## src/rtl/shift_reg_pkg.sv

```systemverilog
// Shared constants, state encoding and lane-count helper for the frame shifter.
package shift_reg_pkg;

  localparam logic [1:0] SHIFT_REG_MODE_X1 = 2'd0;
  localparam logic [1:0] SHIFT_REG_MODE_X2 = 2'd1;
  localparam logic [1:0] SHIFT_REG_MODE_X4 = 2'd2;

  typedef enum logic [1:0] {
    IDLE  = 2'd0,
    SHIFT = 2'd1,
    DONE  = 2'd2
  } shift_reg_xfer_state_e;

  // Modes the build cannot support (or the reserved code) fall back to one lane.
  function automatic logic [2:0] shift_reg_lanes(input logic [1:0] mode, input int unsigned lane_num);
    logic [2:0] lanes;
    lanes = 3'd1;
    if (mode == SHIFT_REG_MODE_X2 && lane_num >= 2) lanes = 3'd2;
    if (mode == SHIFT_REG_MODE_X4 && lane_num >= 4) lanes = 3'd4;
    return lanes;
  endfunction

endpackage

```

## src/rtl/shift_reg_align.sv

```systemverilog
// Right-justifies and masks the received frame bits out of the shift register image.
module shift_reg_align
  import shift_reg_pkg::*;
#(
  parameter int unsigned DATA_WIDTH = 32,
  parameter int unsigned LEN_WIDTH  = $clog2(DATA_WIDTH)
) (
  input  logic [DATA_WIDTH-1:0] data,
  input  logic [LEN_WIDTH:0]    bits,
  input  logic                  lsb_first,
  output logic [DATA_WIDTH-1:0] data_c
);

  localparam int unsigned BW = LEN_WIDTH + 1;

  logic [BW-1:0] pad;

  // LSB-first frames land in the top bits; MSB-first frames land in the bottom bits.
  always_comb begin
    pad = BW'(DATA_WIDTH) - bits;
    if (lsb_first) data_c = data >> pad;
    else           data_c = data & ({DATA_WIDTH{1'b1}} >> pad);
  end

endmodule

```

## src/rtl/shift_reg_xfer.sv

```systemverilog
// Multi-lane full-duplex frame shifter: parallel load, serial shift out/in, parallel return.
module shift_reg_xfer
  import shift_reg_pkg::*;
#(
  parameter int unsigned DATA_WIDTH = 32,
  parameter int unsigned LANE_NUM   = 4,
  parameter int unsigned LEN_WIDTH  = $clog2(DATA_WIDTH)
) (
  input  logic                  clk_i,
  input  logic                  rst_i,
  input  logic [1:0]            mode_i,
  input  logic                  lsb_first_i,
  input  logic [LEN_WIDTH-1:0]  len_i,
  input  logic                  sft_en_i,
  input  logic                  abort_i,
  input  logic                  par_valid_i,
  output logic                  par_ready_o,
  input  logic [DATA_WIDTH-1:0] par_data_i,
  output logic                  par_valid_o,
  input  logic                  par_ready_i,
  output logic [DATA_WIDTH-1:0] par_data_o,
  input  logic [LANE_NUM-1:0]   ser_dat_i,
  output logic [LANE_NUM-1:0]   ser_dat_o,
  output logic                  ser_oe_o,
  output logic                  busy_o
);

  localparam int unsigned DW = DATA_WIDTH;
  localparam int unsigned BW = LEN_WIDTH + 1;

  shift_reg_xfer_state_e state_q, state_d;

  logic [DW-1:0] sr_q, sr_d, sr_shift, rx_aligned, par_data_q, par_data_d;
  logic [BW-1:0] cnt_q, cnt_d, bits_q, bits_d, beats_q, beats_d;
  logic [BW-1:0] len_ext, bits_in, beats_in;
  logic [2:0]    lanes_q, lanes_d, lanes_in;
  logic          lsb_q, lsb_d;
  logic          par_ready_q, par_ready_d, par_valid_q, par_valid_d;
  logic          ser_oe_q, ser_oe_d, busy_q, busy_d;
  logic [3:0]    din4, dout4;

  // Frame geometry from the live configuration inputs, captured on acceptance.
  always_comb begin
    len_ext  = BW'(len_i);
    lanes_in = shift_reg_lanes(mode_i, LANE_NUM);
    case (lanes_in)
      3'd2: begin
        bits_in  = (len_ext | BW'(1)) + BW'(1);
        beats_in = bits_in >> 1;
      end
      3'd4: begin
        bits_in  = (len_ext | BW'(3)) + BW'(1);
        beats_in = bits_in >> 2;
      end
      default: begin
        bits_in  = len_ext + BW'(1);
        beats_in = bits_in;
      end
    endcase
  end

  // Current transmit beat and the register image after one beat.
  always_comb begin
    din4     = 4'(ser_dat_i);
    dout4    = '0;
    sr_shift = sr_q;
    case ({lsb_q, lanes_q})
      {1'b0, 3'd2}: begin
        dout4    = {2'b00, sr_q[DW-1 -: 2]};
        sr_shift = {sr_q[DW-3:0], din4[1:0]};
      end
      {1'b0, 3'd4}: begin
        dout4    = sr_q[DW-1 -: 4];
        sr_shift = {sr_q[DW-5:0], din4};
      end
      {1'b1, 3'd1}: begin
        dout4    = {3'b000, sr_q[0]};
        sr_shift = {din4[0], sr_q[DW-1:1]};
      end
      {1'b1, 3'd2}: begin
        dout4    = {2'b00, sr_q[1:0]};
        sr_shift = {din4[1:0], sr_q[DW-1:2]};
      end
      {1'b1, 3'd4}: begin
        dout4    = sr_q[3:0];
        sr_shift = {din4, sr_q[DW-1:4]};
      end
      default: begin
        dout4    = {3'b000, sr_q[DW-1]};
        sr_shift = {sr_q[DW-2:0], din4[0]};
      end
    endcase
  end

  shift_reg_align #(
    .DATA_WIDTH(DW),
    .LEN_WIDTH (LEN_WIDTH)
  ) u_align (
    .data     (sr_shift),
    .bits     (bits_q),
    .lsb_first(lsb_q),
    .data_c   (rx_aligned)
  );

  // Next state and next registered outputs.
  always_comb begin
    state_d    = state_q;
    sr_d       = sr_q;
    cnt_d      = cnt_q;
    bits_d     = bits_q;
    beats_d    = beats_q;
    lanes_d    = lanes_q;
    lsb_d      = lsb_q;
    par_data_d = par_data_q;
    case (state_q)
      IDLE: begin
        if (par_valid_i && !abort_i) begin
          state_d = SHIFT;
          sr_d    = par_data_i;
          cnt_d   = '0;
          lanes_d = lanes_in;
          lsb_d   = lsb_first_i;
          bits_d  = bits_in;
          beats_d = beats_in;
        end
      end
      SHIFT: begin
        if (abort_i) begin
          state_d    = IDLE;
          cnt_d      = '0;
          par_data_d = '0;
        end else if (sft_en_i) begin
          sr_d  = sr_shift;
          cnt_d = cnt_q + BW'(1);
          if (cnt_q == beats_q - BW'(1)) begin
            state_d    = DONE;
            par_data_d = rx_aligned;
          end
        end
      end
      DONE: begin
        if (abort_i) begin
          state_d    = IDLE;
          par_data_d = '0;
        end else if (par_ready_i) begin
          state_d = IDLE;
        end
      end
      default: state_d = IDLE;
    endcase
    par_ready_d = (state_d == IDLE);
    par_valid_d = (state_d == DONE);
    ser_oe_d    = (state_d == SHIFT);
    busy_d      = (state_d != IDLE);
  end

  always_ff @(posedge clk_i) begin
    if (rst_i) state_q <= IDLE;
    else       state_q <= state_d;
  end

  always_ff @(posedge clk_i) begin
    if (rst_i) begin
      sr_q        <= '0;
      cnt_q       <= '0;
      bits_q      <= '0;
      beats_q     <= '0;
      lanes_q     <= 3'd1;
      lsb_q       <= 1'b0;
      par_data_q  <= '0;
      par_ready_q <= 1'b1;
      par_valid_q <= 1'b0;
      ser_oe_q    <= 1'b0;
      busy_q      <= 1'b0;
    end else begin
      sr_q        <= sr_d;
      cnt_q       <= cnt_d;
      bits_q      <= bits_d;
      beats_q     <= beats_d;
      lanes_q     <= lanes_d;
      lsb_q       <= lsb_d;
      par_data_q  <= par_data_d;
      par_ready_q <= par_ready_d;
      par_valid_q <= par_valid_d;
      ser_oe_q    <= ser_oe_d;
      busy_q      <= busy_d;
    end
  end

  assign par_ready_o = par_ready_q;
  assign par_valid_o = par_valid_q;
  assign par_data_o  = par_data_q;
  assign ser_oe_o    = ser_oe_q;
  assign busy_o      = busy_q;
  assign ser_dat_o   = ser_oe_q ? LANE_NUM'(dout4) : '0;

endmodule

```

## config.mk

```make
export PLATFORM = ihp-sg13g2
export DESIGN_NAME = shift_reg_xfer
export DESIGN_NICKNAME = d
export VERILOG_FILES = /design/src/rtl/shift_reg_pkg.sv /design/src/rtl/shift_reg_align.sv /design/src/rtl/shift_reg_xfer.sv
export SDC_FILE = /design/constraint.sdc
export NUM_CORES = 1
export LEC_CHECK = 0
export BUFFER_PORTS_ARGS = -buffer_cell sg13g2_buf_4
export CORE_ASPECT_RATIO = 0.9
export CORE_MARGIN = 20
export CORE_UTILIZATION = 55
export CTS_CLUSTER_SIZE = 6
export DETAILED_ROUTE_END_ITERATION = 6
export GPL_ROUTABILITY_DRIVEN = 1
export PLACE_DENSITY = 0.71
export REMOVE_ABC_BUFFERS = 1
export SLEW_MARGIN = 20
export SYNTH_ARGS = -nofsm -noshare
export SYNTH_HDL_FRONTEND = slang
export SYNTH_HIERARCHICAL = 1
export SYNTH_SLANG_ARGS = --single-unit
```

## constraint.sdc

```tcl
create_clock -name clk_i -period 4.8 [get_ports clk_i]
set_clock_uncertainty 0.15 [all_clocks]
set_input_delay 0.24 -clock clk_i [delete_from_list [all_inputs] [get_ports clk_i]]
set_output_delay 0.24 -clock clk_i [all_outputs]
set_load 0.005 [all_outputs]
```

## ihp-sg13g2_excerpts/config.mk

```make
# From ihp-sg13g2/config.mk (excerpt)
# A value set with ?= is a default, which the design's own settings replace.
export DONT_USE_CELLS += \
sg13g2_lgcp_1 \
sg13g2_sighold \
sg13g2_slgcp_1 \
sg13g2_dfrbp_2
export IO_PLACER_V ?= Metal2
export IO_PLACER_H ?= Metal3
export CORE_MARGIN ?= 17.5
export PLACE_DENSITY ?= 0.65
export MIN_ROUTING_LAYER    ?= Metal2
export MAX_ROUTING_LAYER    ?= Metal5
```

## ihp-sg13g2_excerpts/tech.lef

```lef
# From ihp-sg13g2/lef/sg13g2_tech.lef (excerpt)
LAYER Metal1
  TYPE ROUTING ;
  DIRECTION HORIZONTAL ;
  PITCH 0.42 ;
  WIDTH 0.16 ;
END Metal1
LAYER Metal2
  TYPE ROUTING ;
  DIRECTION VERTICAL ;
  PITCH 0.48 ;
  WIDTH 0.20 ;
END Metal2
LAYER Metal3
  TYPE ROUTING ;
  DIRECTION HORIZONTAL ;
  PITCH 0.42 ;
  WIDTH 0.20 ;
END Metal3
LAYER Metal4
  TYPE ROUTING ;
  DIRECTION VERTICAL ;
  PITCH 0.48 ;
  WIDTH 0.20 ;
END Metal4
LAYER Metal5
  TYPE ROUTING ;
  DIRECTION HORIZONTAL ;
  PITCH 0.42 ;
  WIDTH 0.20 ;
END Metal5
# From ihp-sg13g2/lef/sg13g2_stdcell.lef (excerpt)
SITE CoreSite
  CLASS CORE ;
  SIZE 0.48 BY 3.78 ;
END CoreSite
```

## ihp-sg13g2_excerpts/setRC.tcl

```tcl
# From ihp-sg13g2/setRC.tcl (excerpt)
# Resistance in kohm and capacitance in pF, per um of wire. Final timing uses extracted values instead.
set_layer_rc -layer Metal2 -resistance 2.53519E-03 -capacitance 1.69121E-04
set_layer_rc -layer Metal3 -resistance 1.54329E-03 -capacitance 1.82832E-04
set_layer_rc -layer Metal4 -resistance 6.31424E-04 -capacitance 1.66454E-04
set_layer_rc -layer Metal5 -resistance 6.84051E-04 -capacitance 8.57431E-05
set_wire_rc -signal -resistance 2.07259E-03 -capacitance 1.73072E-04
set_wire_rc -clock -resistance 2.48603E-03 -capacitance 1.44812E-04
```

## ihp-sg13g2_excerpts/cells.lib

```liberty
/* Parts of the Liberty data used for synthesis and timing (excerpt, values as in the source). It
   holds, for a selection of cell families, the type with the most total area after synthesis of run
   1. It also covers part of the worst setup path after layout of run 1. Some of that path's arcs
   have their delay table, in full. Of an arc's conditions, only those that set its delay on the
   path are kept. The other tables are samples, cut to their first index points. Other cells,
   attributes and tables are omitted. */
/* ihp-sg13g2/lib/sg13g2_stdcell_typ_1p20V_25C.lib */
library (sg13g2_stdcell_typ_1p20V_25C) {
  delay_model : table_lookup;
  capacitive_load_unit (1,pf);
  leakage_power_unit : "1pW";
  time_unit : "1ns";
  voltage_unit : "1V";
  nom_temperature : 25;
  nom_voltage : 1.2;
  operating_conditions (sg13g2_stdcell_typ_1p20V_25C) {
    process : 1;
    temperature : 25;
    voltage : 1.2;
  }
  power_lut_template (POWER_7x7ds1) {
    variable_1 : input_transition_time;
    variable_2 : total_output_net_capacitance;
  }
  lu_table_template (TIMING_DELAY_7x7ds1) {
    variable_1 : input_net_transition;
    variable_2 : total_output_net_capacitance;
  }
  power_lut_template (passive_POWER_7x1ds1) {
    variable_1 : input_transition_time;
  }
  cell (sg13g2_a21oi_1) {
    area : 9.072;
    cell_leakage_power : 114.477;
    pin (Y) {
      direction : "output";
      function : "!((A1*A2)+B1)";
    }
    pin (A1) {
      direction : "input";
      capacitance : 0.00301392;
    }
    pin (A2) {
      direction : "input";
      capacitance : 0.00304949;
    }
    pin (B1) {
      direction : "input";
      capacitance : 0.00287829;
    }
  }
  cell (sg13g2_a221oi_1) {
    area : 14.5152;
    pin (Y) {
      direction : "output";
      function : "!((A1*A2)+(B1*B2)+C1)";
      timing () {
        related_pin : "A2";
        timing_sense : negative_unate;
        timing_type : combinational;
        when : "(A1 * B1 * !B2 * !C1)";
        cell_rise (TIMING_DELAY_7x7ds1) {
          index_1 ("0.0186, 0.0966, 0.174, 0.3294, 0.6408, 1.263, 2.5074");
          index_2 ("0.001, 0.0234, 0.039, 0.0648, 0.108, 0.18, 0.3");
          values ( \
            "0.118621, 0.318279, 0.455509, 0.682144, 1.06126, 1.69295, 2.74547", \
            "0.148888, 0.349803, 0.48724, 0.714417, 1.09371, 1.72585, 2.77782", \
            "0.16945, 0.373222, 0.510878, 0.738071, 1.11769, 1.74922, 2.80309", \
            "0.200227, 0.415539, 0.554807, 0.782205, 1.16219, 1.79458, 2.84683", \
            "0.241427, 0.486626, 0.633852, 0.867223, 1.24912, 1.88153, 2.93511", \
            "0.2868, 0.592015, 0.759565, 1.01333, 1.41199, 2.05194, 3.10514", \
            "0.339234, 0.742133, 0.949066, 1.24206, 1.68704, 2.36914, 3.44898" \
          );
        }
      }
    }
    pin (A1) {
      direction : "input";
      capacitance : 0.00296655;
    }
    pin (A2) {
      direction : "input";
      capacitance : 0.00300247;
    }
    pin (B1) {
      direction : "input";
      capacitance : 0.00292453;
    }
    pin (B2) {
      direction : "input";
      capacitance : 0.00302059;
    }
    pin (C1) {
      direction : "input";
      capacitance : 0.0028559;
    }
  }
  cell (sg13g2_dfrbpq_1) {
    area : 48.9888;
    cell_leakage_power : 510.516;
    pin (Q) {
      direction : "output";
      function : "IQ";
    }
    pin (CLK) {
      direction : "input";
      capacitance : 0.00276968;
      internal_power () {
        rise_power (passive_POWER_7x1ds1) {
          index_1 ("0.0186, 0.0966");
          values ( \
            "0.0110468, 0.0106605" \
          );
        }
      }
    }
    pin (D) {
      direction : "input";
      capacitance : 0.00141962;
    }
    pin (RESET_B) {
      direction : "input";
      capacitance : 0.00508666;
    }
    ff (IQ,IQN) {
      clear : "RESET_B'";
      clocked_on : "CLK";
      next_state : "D";
    }
  }
  cell (sg13g2_mux4_1) {
    area : 38.1024;
    cell_leakage_power : 464.975;
    pin (X) {
      direction : "output";
      function : "(A0*(!S0*!S1))+(A1*(S0*!S1))+(A2*(!S0*S1))+(A3*(S0*S1))";
      timing () {
        related_pin : "A0";
        timing_sense : positive_unate;
        timing_type : combinational;
        cell_fall (TIMING_DELAY_7x7ds1) {
          index_1 ("0.0186, 0.0966, 0.174, 0.3294, 0.6408, 1.263, 2.5074");
          index_2 ("0.001, 0.0234, 0.039, 0.0648, 0.108, 0.18, 0.3");
          values ( \
            "0.160107, 0.239196, 0.27888, 0.338862, 0.435718, 0.595361, 0.860521", \
            "0.191998, 0.271473, 0.310727, 0.371028, 0.467848, 0.627889, 0.89278", \
            "0.216852, 0.296916, 0.336302, 0.396654, 0.493608, 0.653345, 0.920447", \
            "0.257202, 0.339716, 0.37964, 0.440488, 0.537758, 0.697489, 0.962998", \
            "0.316184, 0.404079, 0.445711, 0.507291, 0.604985, 0.765144, 1.03061", \
            "0.394519, 0.49329, 0.537469, 0.601333, 0.699728, 0.859713, 1.12546", \
            "0.494955, 0.611746, 0.660329, 0.728932, 0.831233, 0.99216, 1.25803" \
          );
        }
      }
      internal_power () {
        related_pin : "S1";
        rise_power (POWER_7x7ds1) {
          index_1 ("0.0186, 0.0966, 0.174");
          index_2 ("0.001, 0.0234, 0.039");
          values ( \
            "0.00743647, 0.00773567, 0.00778137", \
            "0.00772987, 0.00809227, 0.00811607", \
            "0.00800182, 0.00827592, 0.00834792" \
          );
        }
      }
    }
    pin (A0) {
      direction : "input";
      capacitance : 0.0027824;
    }
    pin (A1) {
      direction : "input";
      capacitance : 0.00275974;
    }
    pin (A2) {
      direction : "input";
      capacitance : 0.00278105;
    }
    pin (A3) {
      direction : "input";
      capacitance : 0.00284281;
    }
    pin (S0) {
      direction : "input";
      capacitance : 0.00824878;
    }
    pin (S1) {
      direction : "input";
      capacitance : 0.00501805;
    }
  }
  cell (sg13g2_nand2_1) {
    area : 7.2576;
    cell_leakage_power : 81.2456;
    pin (Y) {
      direction : "output";
      function : "!(A*B)";
    }
    pin (A) {
      direction : "input";
      capacitance : 0.00288593;
    }
    pin (B) {
      direction : "input";
      capacitance : 0.00297812;
    }
  }
  cell (sg13g2_o21ai_1) {
    area : 9.072;
    cell_leakage_power : 126.64;
    pin (Y) {
      direction : "output";
      function : "!((A1+A2)*B1)";
    }
    pin (A1) {
      direction : "input";
      capacitance : 0.00337155;
    }
    pin (A2) {
      direction : "input";
      capacitance : 0.0033406;
    }
    pin (B1) {
      direction : "input";
      capacitance : 0.00320963;
    }
  }
}
```

Cells and area after synthesis of run 1, for the excerpt's cell types
{"cell_type": "dfrbpq_1", "n": 90, "area_um2": 4409.0}
{"cell_type": "mux4_1", "n": 44, "area_um2": 1676.5}
{"cell_type": "o21ai_1", "n": 131, "area_um2": 1188.4}
{"cell_type": "a21oi_1", "n": 85, "area_um2": 771.1}
{"cell_type": "nand2_1", "n": 87, "area_um2": 631.4}
{"cell_type": "a221oi_1", "n": 41, "area_um2": 595.1}
{"cell_type": "types not in the excerpt (34)", "n": 803, "area_um2": 8261.2}
{"cell_type": "total", "n": 1281, "area_um2": 17532.8}

Worst setup path after layout of run 1, arc by arc
Extracted parasitics: loads include the wires, and delays are computed at the effective capacitance, not at the whole load.
{"block": "layout_launch", "path_kind": "reg2reg", "launch_clock_arrival_ns": 0.3019}
{"cell_type": "dfrbpq_1", "pins": "CLK -> Q", "edge_in_out": "rise -> rise", "input_wire_delay_ns": 0.0000, "input_slew_ns": 0.0287, "load_cap_pF": 0.0380, "arc_delay_ns": 0.2667}
{"cell_type": "buf_1", "pins": "A -> X", "edge_in_out": "rise -> rise", "input_wire_delay_ns": 0.0007, "input_slew_ns": 0.1592, "load_cap_pF": 0.0410, "arc_delay_ns": 0.2155}
{"cell_type": "buf_1", "pins": "A -> X", "edge_in_out": "rise -> rise", "input_wire_delay_ns": 0.0005, "input_slew_ns": 0.1724, "load_cap_pF": 0.0300, "arc_delay_ns": 0.1888}
{"cell_type": "buf_1", "pins": "A -> X", "edge_in_out": "rise -> rise", "input_wire_delay_ns": 0.0002, "input_slew_ns": 0.1288, "load_cap_pF": 0.0341, "arc_delay_ns": 0.1877}
{"cell_type": "buf_1", "pins": "A -> X", "edge_in_out": "rise -> rise", "input_wire_delay_ns": 0.0006, "input_slew_ns": 0.1447, "load_cap_pF": 0.0380, "arc_delay_ns": 0.2031}
{"cell_type": "buf_1", "pins": "A -> X", "edge_in_out": "rise -> rise", "input_wire_delay_ns": 0.0004, "input_slew_ns": 0.1604, "load_cap_pF": 0.0341, "arc_delay_ns": 0.1967}
{"cell_type": "nor2b_1", "pins": "A -> Y", "edge_in_out": "rise -> fall", "input_wire_delay_ns": 0.0005, "input_slew_ns": 0.1450, "load_cap_pF": 0.0091, "arc_delay_ns": 0.0832}
{"cell_type": "o21ai_1", "pins": "A1 -> Y", "edge_in_out": "fall -> rise", "input_wire_delay_ns": 0.0000, "input_slew_ns": 0.0574, "load_cap_pF": 0.0087, "arc_delay_ns": 0.1353}
{"cell_type": "nand3_1", "pins": "A -> Y", "edge_in_out": "rise -> fall", "input_wire_delay_ns": 0.0001, "input_slew_ns": 0.1189, "load_cap_pF": 0.0347, "arc_delay_ns": 0.2947}
{"cell_type": "mux4_1", "pins": "A0 -> X", "edge_in_out": "fall -> fall", "input_wire_delay_ns": 0.0011, "input_slew_ns": 0.3024, "load_cap_pF": 0.0226, "arc_delay_ns": 0.3290}
{"cell_type": "mux4_1", "pins": "A3 -> X", "edge_in_out": "fall -> fall", "input_wire_delay_ns": 0.0006, "input_slew_ns": 0.1049, "load_cap_pF": 0.0050, "arc_delay_ns": 0.2192}
{"cell_type": "a221oi_1", "pins": "A2 -> Y", "edge_in_out": "fall -> rise", "input_wire_delay_ns": 0.0000, "input_slew_ns": 0.0502, "load_cap_pF": 0.0047, "arc_delay_ns": 0.1641}
{"cell_type": "nor3_1", "pins": "B -> Y", "edge_in_out": "rise -> fall", "input_wire_delay_ns": 0.0000, "input_slew_ns": 0.1286, "load_cap_pF": 0.0118, "arc_delay_ns": 0.0986}
{"cell_type": "nand4_1", "pins": "A -> Y", "edge_in_out": "fall -> rise", "input_wire_delay_ns": 0.0002, "input_slew_ns": 0.0740, "load_cap_pF": 0.0042, "arc_delay_ns": 0.0561}
{"cell_type": "o21ai_1", "pins": "B1 -> Y", "edge_in_out": "rise -> fall", "input_wire_delay_ns": 0.0000, "input_slew_ns": 0.0622, "load_cap_pF": 0.0028, "arc_delay_ns": 0.0508}
{"block": "layout_path_end", "arrival_ns": 2.9964, "required_time_ns": 4.8369, "path_slack_ns": 1.8404}

==> results.json, run 1 <==
{
  "status": "finished, violations left",
  "violations": "fanout limit",
  "cts_tree": "built",
  "cts.sinks": 90,
  "clock_latency_ns": 0.31,
  "hold_path_end": "sr_q[31]",
  "grt_remaining_overflow": 0,
  "num_tap_cells": 0,
  "die_w_um": 228,
  "grt_pass1_wl_mm": 69.5,
  "die-area_um2": 47800,
  "drv_slew": 0,
  "layout-drive-gt1-share": 0.0824,
  "routed_wl_mm": 45.1,
  "htree_levels": 4,
  "min_path_type": "input pin to flop",
  "route.detailed.drc": 0,
  "clk_pin_slew_ns": 0.03,
  "die_y_um": 209,
  "critPathRequiredTime_ns": 4.84,
  "layout.nets": 1514,
  "startpoint": "lsb_q",
  "hpwl_mm": 36.0,
  "slew_headroom": 0.752,
  "hp-start": "par_data_i[31]",
  "startpoint_type": "flop",
  "cts_resized": 0,
  "grt_usage": 0.124,
  "yosysWarnings": 4,
  "p_sw_w": 0.000580,
  "synth_cell_types": 40,
  "drv_cap": 0,
  "clockBufferDepth": 2,
  "fin_crit_sh": 0.617,
  "rows": 44,
  "setup-tns-final_ns": 0,
  "place_ws_ns": 1.91,
  "netlist_area_um2": 17500,
  "yosys.area.top_type": "dfrbpq_1",
  "worst-r2r-cell-count": 14,
  "setup_viol": 0,
  "stdcell_count": 1468,
  "fillers": 1723,
  "power.internal_w": 0.00176,
  "total_power_w": 0.00234,
  "io_pins": 90,
  "whs_path_depth": 3,
  "hold_viol": 0,
  "diodes": 0,
  "port_buffers": 89,
  "seqPwrFrac": 0.459,
  "rr_startpoint": "lsb_q",
  "holdWs_ns": 0.0430,
  "r2r_end": "par_data_o[11]",
  "min_period_ns": 2.96,
  "path_max_fanout": 8,
  "dr.pass1.iters": 5,
  "synth-seq-cells": 90,
  "netlist.area_leader.share": 0.251,
  "ff2ff_setup_slack_ns": 1.84,
  "setup.worst_path.end_class": "flop",
  "synth_flop_cell": "dfrbpq_1",
  "crit_type": "flop to flop",
  "cp.arrival_ns": 3.00,
  "gp_congestion": 0.555,
  "netlist_top_cells_area": "dfrbpq_1, mux4_1, o21ai_1",
  "p_leak_nw": 828,
  "wire_per_inst_um": 30.7,
  "drtIter0Drc": 907,
  "p_sw_frac": 0.247,
  "rsz0062_at_grt": "no",
  "drv_fanout": 1,
  "antenna_found_initial": 0,
  "place_inst": 1442,
  "syn_area_per_cell_um2": 13.7,
  "ant_nets": 0,
  "layout_setup_ws_ns": 1.84,
  "vias_per_cell": 7.12,
  "grt_max_degree": 17,
  "yosysSeqAreaShare": 0.251,
  "numCtsBuffers": 17,
  "area_growth_pct": 10.7,
  "vias": 10400,
  "coreArea_um2": 31200,
  "synthCells": 1281,
  "timing_worst_slew_pin_value_ns": 0.623,
  "grt_pass1_vias": 10100,
  "clock_power_share": 0.322,
  "vdd_ir_drop_max_mv": 2.84,
  "fmax_mhz": 338,
  "initial_core_util": 0.562,
  "cts-root-buf": "buf_8",
  "pwr-share-comb": 0.219,
  "power.density_nw_per_um2": 121
}
## final cells by class
cell class / instances / area, um2 / share of cell area
Clock buffer: 17 / 749 / 0.0386
Clock inverter: 6 / 32.7 / 0.00168
Inverter: 99 / 543 / 0.0279
Multi-Input combinational cell: 931 / 10600 / 0.548
Sequential cell: 90 / 4410 / 0.227
Tie cell: 90 / 653 / 0.0337
Timing Repair Buffer: 235 / 2380 / 0.123
## synthesized netlist by cell type (all sizes together) (41+ instances only)
master / n
nand3: 63
a22oi: 42
buf: 160
inv: 99
nand4: 49
o21ai: 131
nor2: 81
nor3: 50
dfrbpq: 90
mux4: 44
a221oi: 41
a21oi: 86
nand2: 88
## metal layers
metal   wire (um)  track usage  vias to the layer above
Metal1          -            -                     4977
Metal2      20100        0.290                     4830
Metal5        310      0.00109                        -
Metal4       3640      0.00570                       29
Metal3      21000        0.208                      612
## sequential cells by signal, indices dropped and copies added, names as in the netlist
register     flops
par_ready_o      1
beats_q          6
bits_q           6
par_data_o      32
sr_q            32
lsb_q            1
lanes_q          3
busy_o           1
ser_oe_o         1
cnt_q            6
state_q          1
## worst max path at each step
stage                     endpoint  slack (ns)  cells past startpoint
floorplan           par_data_o[22]        1.28                     11
global placement    par_data_o[11]        1.97                     14
detailed placement   par_data_o[1]        1.91                     16
CTS                  par_data_o[1]        1.90                     16
global route         par_data_o[1]        1.63                     16
finish              par_data_o[11]        1.84                     14
## worst max-delay path, stage by stage, from the launching register on
cell	delay [ns]
dfrbpq_1	0.27
buf_1	0.22
buf_1	0.19
buf_1	0.19
buf_1	0.20
buf_1	0.20
nor2b_1	0.08
o21ai_1	0.14
nand3_1	0.29
mux4_1	0.33
mux4_1	0.22
a221oi_1	0.16
nor3_1	0.10
nand4_1	0.06
o21ai_1	0.05
## kinds of logic after synthesis
| family | after synthesis | share of synthesized area |
|---|---|---|
| and+or+nand+nor | 523 | 0.282 |
| DFF | 90 | 0.251 |
| muxes | 70 | 0.123 |
| other | 1 | 0.000414 |
| buffers and inverters | 259 | 0.141 |
| xor gates and xnor gates | 20 | 0.0166 |
| AOI/OAI and AO/OA | 318 | 0.186 |
## layout by cell type, fill, tap and decap left out, types with 5 or more instances in the layout
cell type,instances
nor4_1,16
buf_4,89
dfrbpq_1,90
nor2b_1,25
nor2_1,80
o21ai_1,131
a21oi_1,85
and4_1,8
xor2_1,8
nand3_1,63
xnor2_1,12
tiehi,90
nand2_1,87
or4_1,12
nor3_1,47
and2_1,26
nand4_1,49
buf_1,143
nand2b_1,28
or2_1,9
buf_16,16
and3_1,17
a21o_1,18
inv_1,103
nand3b_1,33
or3_1,11
mux2_1,26
a22oi_1,42
mux4_1,44
nor2b_2,5
a221oi_1,41
## per-stage QoR
step | utilization | instance area, um2
finish | 0.622 | 19400
global route | 0.622 | 19400
CTS | 0.622 | 19400
detailed placement | 0.595 | 18600
global placement | 0.595 | 18600
floorplan | - | 16200
## power by group through the flow
stage / clock (W) / sequential, W / combinational, W
finish: 0.000755 / 0.00108 / 0.000514
global route: 0.000796 / 0.00108 / 0.000549
CTS: 0.000765 / 0.00107 / 0.000497
detailed placement: 0 / 0.00108 / 0.000493
global placement: 0 / 0.00108 / 0.000488
floorplan: 0 / 0.00109 / 0.000328
## timing repair
action | CTS | global route
endpoints found under the hold margin | 3 | 0
setup buffers | 0 | 0
hold buffers | 3 | 0
(Power assumes the default switching activity.)
==> inputs of run 2 (changes only) <==
- PLACE_DENSITY: 0.71 -> 0.74
- clock period: 4.8 -> 2.4 ns (I/O delays scaled with it)
==> run 2 against run 1 <==
Net effect: the flow still finishes with violations (fanout limit); clock-buffer cell count unchanged; die area unchanged; register-to-register slack worse by 1.8 ns; via count up 7.2%; critical endpoint is now par_data_o[6]; critical path depth down 1; largest cell class unchanged; highest routed layer unchanged.
==> results.json, run 2 (same netlist as run 1, synthesis figures left out) <==
{
  "status": "finished, violations left",
  "violations": "fanout limit",
  "clock_power_share": 0.314,
  "antenna_found_initial": 0,
  "vdd_ir_drop_max_mv": 3.61,
  "drv_cap": 0,
  "gp_congestion": 0.565,
  "placed_area_um2": 19200,
  "grt_usage": 0.129,
  "power.internal_w": 0.00361,
  "hp-start": "mode_i[0]",
  "multiInputGateArea_um2": 10700,
  "setup.worst_path.end_class": "flop",
  "clk_pin_slew_ns": 0.03,
  "cpMostUsedCell": "a221oi_1",
  "min_period_ns": 2.34,
  "drv_fanout": 1,
  "hpwl_mm": 37.2,
  "num_tap_cells": 0,
  "wire_per_inst_um": 29.7,
  "seqPwrFrac": 0.448,
  "fin_crit_sh": 0.974,
  "p_sw_frac": 0.249,
  "power.density_nw_per_um2": 229,
  "min_path_type": "input pin to flop",
  "metal4_length_mm": 4.43,
  "grt_max_degree": 17,
  "worstPathCellList": "buf_8 > nor2b_2 > buf_1 > a221oi_1 > or4_1 > mux4_1 > nand3b_1 > a221oi_1 > nand3b_1 > buf_4 > a221oi_1 > nand4_1 > o21ai_1",
  "route.detailed.drc": 0,
  "numCtsBuffers": 17,
  "layout_setup_ws_ns": 0.0626,
  "slowest_delay_ns": 0.29,
  "initial_core_util": 0.562,
  "htree_levels": 4,
  "clockBufferDepth": 2,
  "p_sw_w": 0.00120,
  "drv_slew": 0,
  "rows": 44,
  "grt_pass1_vias": 10300,
  "cp.arrival_ns": 2.37,
  "layout-drive-gt1-share": 0.114,
  "final_common_cell": "buf_1",
  "startpoint": "lanes_q[1]",
  "place_inst": 1500,
  "final_cell_mix": "buf_1, o21ai_1, inv_1",
  "drtIter0Drc": 986,
  "coreArea_um2": 31200,
  "finalInstanceArea_um2": 21000,
  "setup_viol": 0,
  "crit_type": "flop to flop",
  "vias_per_cell": 6.99,
  "critPathRequiredTime_ns": 2.44,
  "vias": 11200,
  "hold_viol": 0,
  "clock_latency_ns": 0.30,
  "path_max_fanout": 8,
  "grt_pass1_wl_mm": 72.2,
  "area_growth_pct": 19.9,
  "ant_nets": 0,
  "grt_remaining_overflow": 0,
  "p_leak_nw": 758,
  "seq_area_um2": 4410,
  "setup-tns-final_ns": 0,
  "drt-metal2-wl_mm": 21.2,
  "place_ws_ns": -0.0128,
  "startpoint_type": "flop",
  "cts_tree": "built",
  "cts-root-buf": "buf_8",
  "fillers": 1614,
  "rr_startpoint": "lanes_q[1]",
  "dr.pass1.iters": 5,
  "port_buffers": 89,
  "pwr-share-comb": 0.238,
  "die-area_um2": 47800,
  "cts.sinks": 90,
  "timing_worst_slew_pin_value_ns": 0.605,
  "io_pins": 90,
  "cpMaxStageDelayCell": "or4_1",
  "fmax_mhz": 428,
  "slew_headroom": 0.759,
  "layout.nets": 1649,
  "diodes": 0,
  "stdcell_count": 1603,
  "die_y_um": 209,
  "metal3WireLength_mm": 21.5,
  "die_w_um": 228,
  "routed_wl_mm": 47.7
}
==> run 2: final timing paths <==
kind	end	slack [ns]	depth (start not counted)
max	par_data_o[6]	0.06	13
min	lanes_q[1]	0.03	4
max reg2reg	par_data_o[6]	0.06	13
min reg2reg	par_data_o[25]	0.15	2
==> run 2: per-layer routing <==
layer,share of wire,up-vias,global-route usage
Metal1,-,5259,-
Metal2,0.44,5159,0.306
Metal3,0.45,725,0.212
Metal4,0.093,62,0.00751
Metal5,0.012,-,0.00226
==> run 2: power groups by stage <==
| stage | Sequential (W) | Combinational, W | Clock (W) |
|---|---|---|---|
| after floorplan | 0.00217 | 0.000656 | 0 |
| after global placement | 0.00217 | 0.00102 | 0 |
| after detailed placement | 0.00217 | 0.00103 | 0 |
| after CTS | 0.00215 | 0.00108 | 0.00153 |
| after global routing | 0.00216 | 0.00122 | 0.00159 |
| final | 0.00216 | 0.00114 | 0.00151 |
==> run 2: repair_timing <==
item | in CTS | in global routing
setup buffers | 0 | 35
hold endpoints to repair | 42 | 0
resized for setup | 1 | 25
pin swaps | 0 | 18
setup endpoints to repair | 1 | 23
hold buffers | 45 | 0
==> run 2: cell type report <==
| type | count | area share |
|---|---|---|
| tie cells | 90 | 0.0311 |
| repair buffers | 370 | 0.189 |
| clock inverters | 6 | 0.00155 |
| clock buffers | 17 | 0.0356 |
| inverters | 99 | 0.0259 |
| multi-input cells | 931 | 0.507 |
| flip-flops and latches | 90 | 0.210 |
==> run 2: per-stage QoR <==
| stage | power [W] | util | hold WS (ns) |
|---|---|---|---|
| 2_1_floorplan | 0.00283 | - | 0.0227 |
| 3_3_place_gp | 0.00319 | 0.614 | 0.143 |
| 3_5_place_dp | 0.00320 | 0.614 | 0.144 |
| 4_1_cts | 0.00476 | 0.662 | 0.00866 |
| 5_1_grt | 0.00497 | 0.674 | 0.0268 |
| 6_report | 0.00481 | 0.674 | 0.0279 |
==> run 2: critical path: cells and delay by family (launching register included) <==
| family | cells | cell delay (ns) |
|---|---|---|
| buf+inv | 3 | 0.40 |
| compound gates | 4 | 0.44 |
| flops | 1 | 0.20 |
| mux | 1 | 0.27 |
| simple gates | 5 | 0.75 |
